[config.mk]
export PLATFORM = asap7
export DESIGN_NAME = rvtu_div_arb
export DESIGN_NICKNAME = d
export VERILOG_FILES = /design/src/rtl/rvtu_div_arb.sv
export SDC_FILE = /design/constraint.sdc
export NUM_CORES = 1
export LEC_CHECK = 0
export BUFFER_PORTS_ARGS = -buffer_cell BUFx4_ASAP7_75t_R
export CORE_AREA = 1.2 1.2 14.8 16.3
export CORNER = WC
export DETAILED_ROUTE_END_ITERATION = 8
export DIE_AREA = 0 0 16 17.5
export MAX_ROUTING_LAYER = M5
export PLACE_DENSITY = 0.84
export SETUP_SLACK_MARGIN = 20.0
export SLEW_MARGIN = 10
export SYNTH_ARGS = -nofsm -noshare
export SYNTH_HDL_FRONTEND = slang
export SYNTH_SLANG_ARGS = --single-unit
export TNS_END_PERCENT = 100
[constraint.sdc]
# times in ps, capacitances in fF
create_clock -name clk -period 810 [get_ports clk]
set_clock_uncertainty 15 [all_clocks]
set_input_delay 162 -clock clk [delete_from_list [all_inputs] [get_ports clk]]
set_output_delay 162 -clock clk [all_outputs]
set_load 5 [all_outputs]
[src/rtl/rvtu_div_arb.sv]
// rvtu_div_arb: round-robin arbiter sharing one iterative divider among NREQ cores,
// returning each result as a one-cycle resp pulse to the granted core.
module rvtu_div_arb #(
  parameter int NREQ = 4,
  localparam int IDXW = $clog2(NREQ)
) (
  input  logic                clk,
  input  logic                rst,
  input  logic [NREQ-1:0]     req,
  input  logic [NREQ*32-1:0]  src1,
  input  logic [NREQ*32-1:0]  src2,
  input  logic [NREQ*2-1:0]   fsel,
  output logic [NREQ-1:0]     resp,
  output logic [31:0]         out,
  output logic                dv_start,
  output logic [31:0]         dv_src1,
  output logic [31:0]         dv_src2,
  output logic [1:0]          dv_fsel,
  input  logic                dv_done,
  input  logic [31:0]         dv_out
);
  typedef enum logic [1:0] {IDLE, ISSUE, BUSY, RESP} state_t;
  localparam logic [IDXW:0] N = (IDXW+1)'(NREQ);
  state_t state_q, state_d;
  logic [IDXW-1:0] grant_q, grant_d, rr_q, rr_d, win, nxt;
  logic [NREQ-1:0] mask_q, mask_d, elig, gmask;
  logic [31:0] out_q, out_d, s1_q, s1_d, s2_q, s2_d;
  logic [1:0] fs_q, fs_d;
  logic found;
  logic [IDXW:0] sum, inc;
  assign elig = req & ~mask_q;
  assign gmask = NREQ'(1) << grant_q;
  assign inc = {1'b0, grant_q} + (IDXW+1)'(1);
  assign nxt = inc == N ? '0 : inc[IDXW-1:0];
  // scan downward so the smallest offset from rr_q is the final winner
  always_comb begin
    found = 1'b0;
    win = '0;
    sum = '0;
    for (int k = NREQ-1; k >= 0; k--) begin
      sum = {1'b0, rr_q} + (IDXW+1)'(k);
      sum = sum >= N ? sum - N : sum;
      if (elig[sum[IDXW-1:0]]) begin
        found = 1'b1;
        win = sum[IDXW-1:0];
      end
    end
  end
  always_ff @(posedge clk or negedge rst) begin
    if (!rst) begin
      state_q <= IDLE;
      grant_q <= '0;
      rr_q <= '0;
      mask_q <= '0;
      out_q <= '0;
      s1_q <= '0;
      s2_q <= '0;
      fs_q <= '0;
    end else begin
      state_q <= state_d;
      grant_q <= grant_d;
      rr_q <= rr_d;
      mask_q <= mask_d;
      out_q <= out_d;
      s1_q <= s1_d;
      s2_q <= s2_d;
      fs_q <= fs_d;
    end
  end
  always_comb begin
    state_d = state_q;
    grant_d = grant_q;
    rr_d = rr_q;
    mask_d = mask_q;
    out_d = out_q;
    s1_d = s1_q;
    s2_d = s2_q;
    fs_d = fs_q;
    case (state_q)
      IDLE: begin
        mask_d = '0;
        if (found) begin
          state_d = ISSUE;
          grant_d = win;
          s1_d = src1[{win, 5'd0} +: 32];
          s2_d = src2[{win, 5'd0} +: 32];
          fs_d = fsel[{win, 1'b0} +: 2];
        end
      end
      ISSUE: state_d = BUSY;
      BUSY: begin
        if (dv_done) begin
          out_d = dv_out;
          state_d = req[grant_q] ? RESP : IDLE;
          rr_d = req[grant_q] ? rr_q : nxt;
        end
      end
      RESP: begin
        rr_d = nxt;
        mask_d = gmask;
        state_d = IDLE;
      end
    endcase
  end
  always_comb begin
    dv_start = state_q == ISSUE;
    resp = state_q == RESP ? gmask : '0;
    out = out_q;
    dv_src1 = s1_q;
    dv_src2 = s2_q;
    dv_fsel = fs_q;
  end
  dv_done_in_busy: assert property (@(posedge clk) disable iff (!rst) dv_done |-> state_q == BUSY);
endmodule

* Word-level counts from Yosys, hierarchy flattened *
Cells that the tools add are included.

cells by class
  add/sub/neg operators = 8
  bitwise operators = 2
  muxes and demuxes = 32
  $lt $le $gt $ge = 9
  equal/unequal tests = 7
  reduce and logical (&&, ||, !) cells = 7
  shift operators = 4

operator list
  operator                                                                             number
  128-bit by 8-bit indexed part select with 32-bit output                              2
  2-bit 2-to-1 mux                                                                     14
  2-bit by 3-bit < comparator with 1-bit output, second input constant                 5
  1-bit binary-select mux with 2-bit select                                            5
  3-bit greater-or-equal comparator, second input constant                             3
  1-bit 2-to-1 mux                                                                     9
  2-bit one-hot mux with 4 select lines                                                1
  4-bit one-hot mux with 2 select lines                                                1
  8-bit by 4-bit indexed part select with 2-bit output                                 1
  2-bit by 1-bit subtractor with 2-bit output, second input constant                   4
  2-bit by 1-bit adder with 3-bit output, second input constant                        2
  2-bit by 2-bit adder with 3-bit output, second input constant                        2
  2-bit != test, second input constant                                                 3
  2-bit AND reduction                                                                  3
  4-bit AND                                                                            1
  2-bit == test, second input constant                                                 2
  4-bit 2-to-1 mux                                                                     1
  4-bit inverter                                                                       1
  2-bit one-hot mux with 2 select lines                                                1
  2-bit nonzero test                                                                   2
  1-bit by 2-bit << shifter with 4-bit output, first input constant                    1
  3-bit == test, second input constant                                                 1
  2-bit by 3-bit greater-or-equal comparator with 1-bit output, second input constant  1
  3-bit AND reduction                                                                  1
  other kinds (2)                                                                      2

word-level totals
  input port bits = 303
  output and inout port bits = 103
  bits in registers = 108
  logic and storage cells = 77

* Depth between registers and ports, before layout *
Gate-level depths: netlist (run 1).

  depth in word-level cells = 11
  depth in mapped cells = 9
  mapped depth without buffers = 6

* Least setup slack after synthesis (run 1) *
Ideal clock, no wire load.

  kind = input to register
  from = input port req[0]
  to = register s2_q[10], in the netlist dv_src2[10]
  slack = 309.5 ps
  arrival = 447.8 ps
  cell stages on the path = 8
  setup time = 37.7 ps
  buffers on the path = 2
  data required time = 757.3 ps
  path through = AND2x2 -> AOI211x1 -> OA21x2 -> BUFx6f -> BUFx2 -> NAND2x1 -> AO32x1 -> AOI21x1

on the way
  word-level cells in the longest chain between the ends = 8
  elaborated cells between the ends (all ways) = 19
  classes of those cells = shift (1); mux (16); bitwise (1); reduce/logical (1)

RTL lines
  item                                                                                                   RTL line  RTL
  from (decl)                                                                                            9         input logic [NREQ-1:0] req,
  4-bit AND *                                                                                            31        assign elig = req & ~mask_q;
  1-bit binary-select mux with 2-bit select                                                              43        if (elig[sum[IDXW-1:0]]) begin
  1-bit 2-to-1 mux (not written as such)                                                                 43
  2-bit 2-to-1 mux / 1-bit 2-to-1 mux (equally long branches) (4 in series)                              43
  128-bit by 8-bit indexed part select with 32-bit output / 2-bit AND reduction (equally long branches)  --
  to (signal assigned)                                                                                   57        s2_q <= '0;
  to (signal assigned)                                                                                   66        s2_q <= s2_d;
  to (decl)                                                                                              27        logic [31:0] out_q, out_d, s1_q, s1_d, s2_q, s2_d;

Every way passes the cells marked *; elsewhere a longest branch is shown, timed or not. The select of a mux whose other input is x is not followed.
A chain may end at the register's enable or synchronous reset.

* Final worst setup path (run 1) *
  from = register grant_q[0]
  to = output port resp[2]

on the way
  word-level cells in the longest chain between the ends = 2

RTL lines
  item                                         RTL line  RTL
  from (decl)                                  25        logic [IDXW-1:0] grant_q, grant_d, rr_q, rr_d, win, nxt;
  from (signal assigned)                       61        grant_q <= grant_d;
  1-bit by 2-bit << shifter with 4-bit output  32        assign gmask = NREQ'(1) << grant_q;
  4-bit 2-to-1 mux                             107       resp = state_q == RESP ? gmask : '0;
  to (decl)                                    13        output logic [NREQ-1:0] resp,

Every way passes these cells.

==> qor.tcl, run 1 <==
set qor(route.antenna.remaining_nets) 0
set qor(rrSetupSlack_ps) 223
set qor(coreArea_sq_um) 201
set qor(yosysTopAreaCellShare_pct) 39.8
set qor(criticalPathCategory) {reg -> out}
set qor(synth_cell_types) 28
set qor(routedWlPerCell_um) 2.36
set qor(timing.critical_path.slowest_stage_cell) {DFFASRHQNx1_ASAP7_75t_R}
set qor(synth_flop_cell) {DFFASRHQNx1_ASAP7_75t_R}
set qor(setup_total_negative_slack_ps) 0
set qor(reg2reg_path_depth) 7
set qor(sequential_share_of_the_synthesized_area_pct) 39.8
set qor(tritoncts) {done}
set qor(layout-drive-gt1-share_pct) 44.0
set qor(dieArea_sq_um) 280
set qor(crit_path_cell_trace) {INVx1 -> OR4x1 -> INVx1 -> BUFx4}
set qor(ys_warn_count) 1
set qor(num_antenna_cells) 0
set qor(global_route.usage.m4_pct) 6.24
set qor(period_needed_ps) 595
set qor(worst_path_dominant_cell_family) {flip-flops}
set qor(floorplan.rows) 55
set qor(setup.worst_path.end_class) {output port}
set qor(crit-reg2reg-capture) {dv_src2[15]}
set qor(netlist_instances) 794
set qor(clock-root-buffer) {BUFx4_ASAP7_75t_R}
set qor(final_net_count) 1574
set qor(total_power_w) 0.000981
set qor(cts_resized) 0
set qor(hold_viol_final) 0
set qor(postSynthRegisterBits) 108
set qor(critical-path-max-stage-delay_ps) 146
set qor(die_width_um) 16
set qor(routed_via_density) 6.78
set qor(ys_top_cells_by_count) {INVx1_ASAP7_75t_R (112), NAND2x1_ASAP7_75t_R (109), DFFASRHQNx1_ASAP7_75t_R (108)}
set qor(required_ps) 633
set qor(crit_top_cell) {INVx1_ASAP7_75t_R}
set qor(routed-via-count) 9399
set qor(holdBufCountCts) 0
set qor(async_reset_ff_share_pct) 100
set qor(wire_length_of_the_first_global_routing_pass_um) 4860
set qor(grt_max_degree) 70
set qor(portBuffers) 405
set qor(power_density_nw_per_um2) 6550
set qor(first_pass_iters) 4
set qor(die_h_um) 17.5
set qor(pin_count) 406
set qor(dpl.hpwl_um) 2620
set qor(clk_pin_slew_ps) 52
set qor(m2_usage_pct) 29.5
set qor(cts_max_level) 3
set qor(via_count_of_the_first_global_routing_pass) 8825
set qor(critPathLaunch) {grant_q[0]}
set qor(cts-root-to-sink-buffers) 2
set qor(detail_route.drc_violations) 0
set qor(max_slew_margin_pct) 22.0
set qor(setup_viol) 0
set qor(ir_worst_vdd_mv) 3.54
set qor(worst_min_delay_path_class) {in -> async}
set qor(synth_area_per_cell_sq_um) 0.129
set qor(mapped_area_sq_um) 103
set qor(syn_to_final_growth_pct) 45.7
set qor(maxCapViolCount) 0
set qor(final-max-slew-violation-count) 0
set qor(numCtsBuffers) 9
set qor(timing.critical_path.buf_inv) 3
set qor(fmax_ghz) 1.68
set qor(worstMarginPinSlew_ps) 250
set qor(synth.top_cells.by_area) {DFFASRHQNx1_ASAP7_75t_R (40%), NAND2x1_ASAP7_75t_R (9.3%), OAI21x1_ASAP7_75t_R (6.5%), AOI21x1_ASAP7_75t_R (6.0%), AO32x1_ASAP7_75t_R (5.9%)}
set qor(worstPathArrival_ps) 418
set qor(remaining_overflow_grt) 0
set qor(clock_latency_of_the_later_clocked_register_in_the_worst_skew_pair_ps) 101
set qor(final_period_util_pct) 73.5
set qor(worstPathMaxFanout) 10
set qor(drt_iter0_markers) 237
set qor(rsz0062_at_grt) {no}
set qor(cellLeakagePower_nw) 1570
set qor(tritoncts_sink_count) 108
set qor(yosysMostFrequentCell) {INVx1_ASAP7_75t_R}
set qor(globalRouteTotalUtil_pct) 18.0
set qor(m3_track_utilization_from_global_routing_pct) 24.3
set qor(startpoint_type) {register}
set qor(post-cts-setup-buffers) 0
set qor(status) {completed}
set qor(initial_standard_cell_utilization_of_the_core_pct) 51.1
set qor(filler_cell_count) 1116
set qor(postRouteWirelength_um) 3270
set qor(grt_busiest_layer) {M2}
set qor(gp_congestion) 0.640
set qor(r2r-start) {mask_q[3]}
set qor(yosysTopAreaCell) {DFFASRHQNx1_ASAP7_75t_R}
## through the flow
step | setup WS, ps | cell area [sq um] | utilization (%) | instances | hold slack (ps)
finish | 215 | 150 | 74.4 | 1386 | 73.8
global route | 195 | 150 | 74.4 | 1386 | 70.6
global placement | 167 | 148 | 73.4 | 1370 | 73.8
detailed placement | 160 | 148 | 73.4 | 1370 | 76.2
CTS | 211 | 150 | 74.4 | 1386 | 75.1
floorplan | 310 | 107 | - | 901 | 68.4
## layout by cell type, fill, tap and decap left out, types with 3 or more instances in the layout
cell                     count
AND2x2_ASAP7_75t_R          51
AND3x1_ASAP7_75t_R           3
AND4x1_ASAP7_75t_R           3
AO21x1_ASAP7_75t_R          51
AO221x1_ASAP7_75t_R         16
AO32x1_ASAP7_75t_R          52
AOI21x1_ASAP7_75t_R         53
BUFx2_ASAP7_75t_R            3
BUFx3_ASAP7_75t_R            5
BUFx4_ASAP7_75t_R          414
BUFx5_ASAP7_75t_R            6
DFFASRHQNx1_ASAP7_75t_R    108
INVx1_ASAP7_75t_R          112
INVx6_ASAP7_75t_R            3
NAND2x1_ASAP7_75t_R        109
NOR2x1_ASAP7_75t_R          35
OA211x2_ASAP7_75t_R          3
OA21x2_ASAP7_75t_R          18
OAI21x1_ASAP7_75t_R         57
OR2x2_ASAP7_75t_R           52
OR4x1_ASAP7_75t_R            4
TIEHIx1_ASAP7_75t_R        108
## registers in the layout, indices dropped and copies added (netlist names)
signal / count
out: 32
dv_src1: 32
dv_fsel: 2
mask_q: 4
rr_q: 2
grant_q: 2
state_q: 2
dv_src2: 32
## cells by family after synthesis
family | after synthesis | share of synthesized area, %
AND/OR/NAND/NOR | 260 | 22.4
AO/OA/AOI/OAI | 252 | 27.4
buffers and inverters | 172 | 10.2
flip-flops | 108 | 39.8
XOR/XNOR | 1 | 0.156
other | 1 | 0.0425
## worst max-delay path by stage
stage / to / slack (ps) / depth (start not counted)
6_report: resp[2] / 215 / 4
5_1_grt: resp[2] / 195 / 4
4_1_cts: resp[2] / 211 / 4
3_5_place_dp: dv_src2[31] / 160 / 8
3_3_place_gp: dv_src1[28] / 167 / 8
2_1_floorplan: dv_src2[10] / 310 / 8
## power by group
part           switching (W)  total (W)  leakage, nW  internal [W]
clock network      0.0000460  0.0000704         31.0     0.0000244
logic               0.000369   0.000657         1270      0.000287
registers          0.0000376   0.000254          268      0.000216
## final cells by class
type | instances | area [sq um] | area share [%]
inverters | 112 | 4.90 | 3.27
clock inverters | 6 | 0.889 | 0.594
tie cells | 108 | 4.72 | 3.15
multi-input cells | 513 | 51.3 | 34.2
flip-flops and latches | 108 | 40.9 | 27.3
well taps | 110 | 3.21 | 2.14
repair buffers | 419 | 42.7 | 28.5
clock buffers | 10 | 1.12 | 0.750
## layer usage
layer | vias up | wire length, um
M1 | 3469 | -
M6 | 0 | 0
M7 | - | 0
M3 | 880 | 1350
M5 | 0 | 395
M2 | 4756 | 1030
M4 | 294 | 502
Power figures use the tool's default switching activity.
==> run 2: changes to the inputs <==
--- a/config.mk
+++ b/config.mk
@@ -6,12 +6,12 @@
 export NUM_CORES = 1
 export LEC_CHECK = 0
 export BUFFER_PORTS_ARGS = -buffer_cell BUFx4_ASAP7_75t_R
-export CORE_AREA = 1.2 1.2 14.8 16.3
+export CORE_AREA = 1.2 1.2 15.3 16.9
 export CORNER = WC
 export DETAILED_ROUTE_END_ITERATION = 8
-export DIE_AREA = 0 0 16 17.5
+export DIE_AREA = 0 0 16.5 18.1
 export MAX_ROUTING_LAYER = M5
-export PLACE_DENSITY = 0.84
+export PLACE_DENSITY = 0.79
 export SETUP_SLACK_MARGIN = 20.0
 export SLEW_MARGIN = 10
 export SYNTH_ARGS = -nofsm -noshare
==> constraint.sdc (replaced) <==
# times in ps, capacitances in fF
create_clock -name clk -period 550 [get_ports clk]
set_clock_uncertainty 15 [all_clocks]
set_input_delay 110 -clock clk [delete_from_list [all_inputs] [get_ports clk]]
set_output_delay 110 -clock clk [all_outputs]
set_load 5 [all_outputs]
==> qor.tcl, run 2 (same netlist as run 1, synthesis figures left out) <==
set qor(route.antenna.remaining_nets) 0 ;# unchanged
set qor(setup_viol) 0 ;# unchanged
set qor(required_ps) 425 ;# -208 ps
set qor(tritoncts_sink_count) 108 ;# unchanged
set qor(wire_length_of_the_first_global_routing_pass_um) 4770 ;# -1.8%
set qor(worst_path_dominant_cell_family) {flip-flops}
set qor(tritoncts) {done}
set qor(multi_input_area_sq_um) 51.3 ;# unchanged
set qor(coreArea_sq_um) 216 ;# +7.4%
set qor(setup.worst_path.end_class) {output port}
set qor(clock-root-buffer) {BUFx4_ASAP7_75t_R}
set qor(worstPathArrival_ps) 386 ;# -32 ps
set qor(holdBufCountCts) 0 ;# unchanged
set qor(swShare_pct) 45.8 ;# -0.30 points
set qor(final_period_util_pct) 92.9
set qor(portBuffers) 405 ;# unchanged
set qor(die_h_um) 18.1 ;# +3.4%
set qor(globalRouteTotalUtil_pct) 16.8 ;# -1.3 points
set qor(total_power_w) 0.00147 ;# +50%
set qor(pin_count) 406 ;# unchanged
set qor(crit_path_cell_trace) {BUFx3 -> OR4x1 -> INVx1 -> BUFx4}
set qor(fmax_ghz) 1.96
set qor(sequential_cell_area_sq_um) 40.9 ;# unchanged
set qor(final_net_count) 1593 ;# +1.2%
set qor(critical-path-max-stage-delay_ps) 112 ;# -34 ps
set qor(worstPathMaxFanout) 5 ;# -5
set qor(commonest_cells_after_routing_fill_and_taps_aside) {BUFx4_ASAP7_75t_R (414), INVx1_ASAP7_75t_R (111), NAND2x1_ASAP7_75t_R (109), DFFASRHQNx1_ASAP7_75t_R (108), TIEHIx1_ASAP7_75t_R (108)}
set qor(rsz0062_at_grt) {no}
set qor(postRouteWirelength_um) 3250 ;# -0.73%
set qor(routedWlPerCell_um) 2.31 ;# -2.4%
set qor(routed_via_density) 6.61 ;# -2.5%
set qor(final-max-slew-violation-count) 0 ;# unchanged
set qor(startpoint_type) {register}
set qor(gp_congestion) 0.641 ;# +0.22%
set qor(dpl.hpwl_um) 2630 ;# about the same
set qor(floorplan.rows) 57 ;# +3.6%
set qor(max_slew_margin_pct) 34.6 ;# +13 points
set qor(cellLeakagePower_nw) 1620 ;# +3.0%
set qor(timing.critical_path.slowest_stage_cell) {DFFASRHQNx1_ASAP7_75t_R}
set qor(detail_route.drc_violations) 0 ;# unchanged
set qor(maxCapViolCount) 0 ;# unchanged
set qor(initial_standard_cell_utilization_of_the_core_pct) 47.6 ;# -3.5 points
set qor(timing.critical_path.buf_inv) 3 ;# unchanged
set qor(period_needed_ps) 511
set qor(power_density_nw_per_um2) 9640 ;# +47%
set qor(syn_to_final_growth_pct) 48.2
set qor(status) {completed}
set qor(fraction_of_power_consumed_by_sequential_logic_pct) 25.1 ;# -0.8 points
set qor(worstMarginPinSlew_ps) 209 ;# -40.6 ps
set qor(hold_viol_final) 0 ;# unchanged
set qor(grt_max_degree) 65 ;# -7.1%
set qor(cts-root-to-sink-buffers) 2 ;# unchanged
set qor(p_comb_share_pct) 67.9 ;# +0.9 points
set qor(clk_pin_slew_ps) 53 ;# about the same
set qor(num_antenna_cells) 0 ;# unchanged
set qor(setup_total_negative_slack_ps) 0 ;# unchanged
set qor(remaining_overflow_grt) 0 ;# unchanged
set qor(mostFrequentLayoutCell) {BUFx4_ASAP7_75t_R}
set qor(routed-via-count) 9316 ;# -0.88%
set qor(first_pass_iters) 4 ;# unchanged
set qor(placed_instances) 1384 ;# +1.0%
set qor(die_width_um) 16.5 ;# +3.1%
set qor(cts_max_level) 3 ;# unchanged
set qor(numCtsBuffers) 9 ;# unchanged
set qor(worst_min_delay_path_class) {in -> async}
set qor(filler_cell_count) 1216 ;# +9.0%
set qor(ir_worst_vdd_mv) 3.74 ;# +5.7%
set qor(proportion_of_power_drawn_by_the_clock_network_pct) 7.1 ;# about the same
set qor(criticalPathCategory) {reg -> out}
set qor(via_count_of_the_first_global_routing_pass) 8731 ;# -1.1%
set qor(finish.cell_count_without_fillers) 1409 ;# +1.7%
set qor(dieArea_sq_um) 299 ;# +6.7%
set qor(drt_iter0_markers) 199 ;# -16%
set qor(layout-drive-gt1-share_pct) 44.9 ;# +0.90 points
set qor(clock_latency_of_the_later_clocked_register_in_the_worst_skew_pair_ps) 100 ;# -2 ps
set qor(switchingPower_w) 0.000672 ;# +49%
set qor(power_report.internal_total_w) 0.000795 ;# +51%
==> run 2: timing repair <==
| action | 4_1_cts | 5_1_grt |
|---|---|---|
| setup endpoints to repair | 1 | 16 |
| setup buffers | 4 | 5 |
| hold endpoints to repair | 0 | 0 |
| cloned | 0 | 0 |
| resized for setup | 0 | 1 |
| pin swaps | 0 | 2 |
==> run 2: cell type report <==
cell class	instances	share of cell area (%)
Clock buffer	10	0.737
Clock inverter	6	0.718
Inverter	112	3.22
Multi-Input combinational cell	513	33.7
Sequential cell	108	26.9
Tap cell	114	2.18
Tie cell	108	3.10
Timing Repair Buffer	438	29.5
==> run 2: power groups by stage <==
stage	Combinational (W)	Sequential, W	Clock (W)
after floorplan	0.000753	0.000366	0
after global placement	0.000978	0.000378	0
after detailed placement	0.000985	0.000379	0
after CTS	0.000992	0.000371	0.000104
after global routing	0.00104	0.000374	0.000110
final	0.000997	0.000368	0.000104
==> run 2: through the flow <==
stage / util (%) / setup WS [ps] / instance area (sq um) / hold slack [ps]
final: 70.5 / 38.9 / 152 / 16.1
after global routing: 70.5 / 20.9 / 152 / 13.9
after CTS: 70.3 / 23.6 / 152 / 19.1
after detailed placement: 69.1 / 24.3 / 149 / 79.4
after global placement: 69.1 / 30.0 / 149 / 78.0
after floorplan: - / 85.0 / 107 / 66.8
==> run 2: worst paths after layout <==
check,from,to,slack [ps],cells after the start
worst max-delay path,grant_q[0],resp[1],39,4
worst min-delay path,rst,dv_src2[25],16,1
worst max register to register,mask_q[3],dv_src2[28],41,8
worst min register to register,mask_q[1],mask_q[1],78,1
max in group asynchronous,rst,dv_src1[3],338,2
min in group clk,src2[14],dv_src2[14],27,3
==> run 2: routing by layer <==
metal,vias up,wire length (um),global-route usage (%)
M1,3507,-,-
M6,0,0,-
M5,0,370,8.15
M4,281,513,6.00
M2,4724,1010,27.8
M3,804,1350,22.3
M7,-,0,-
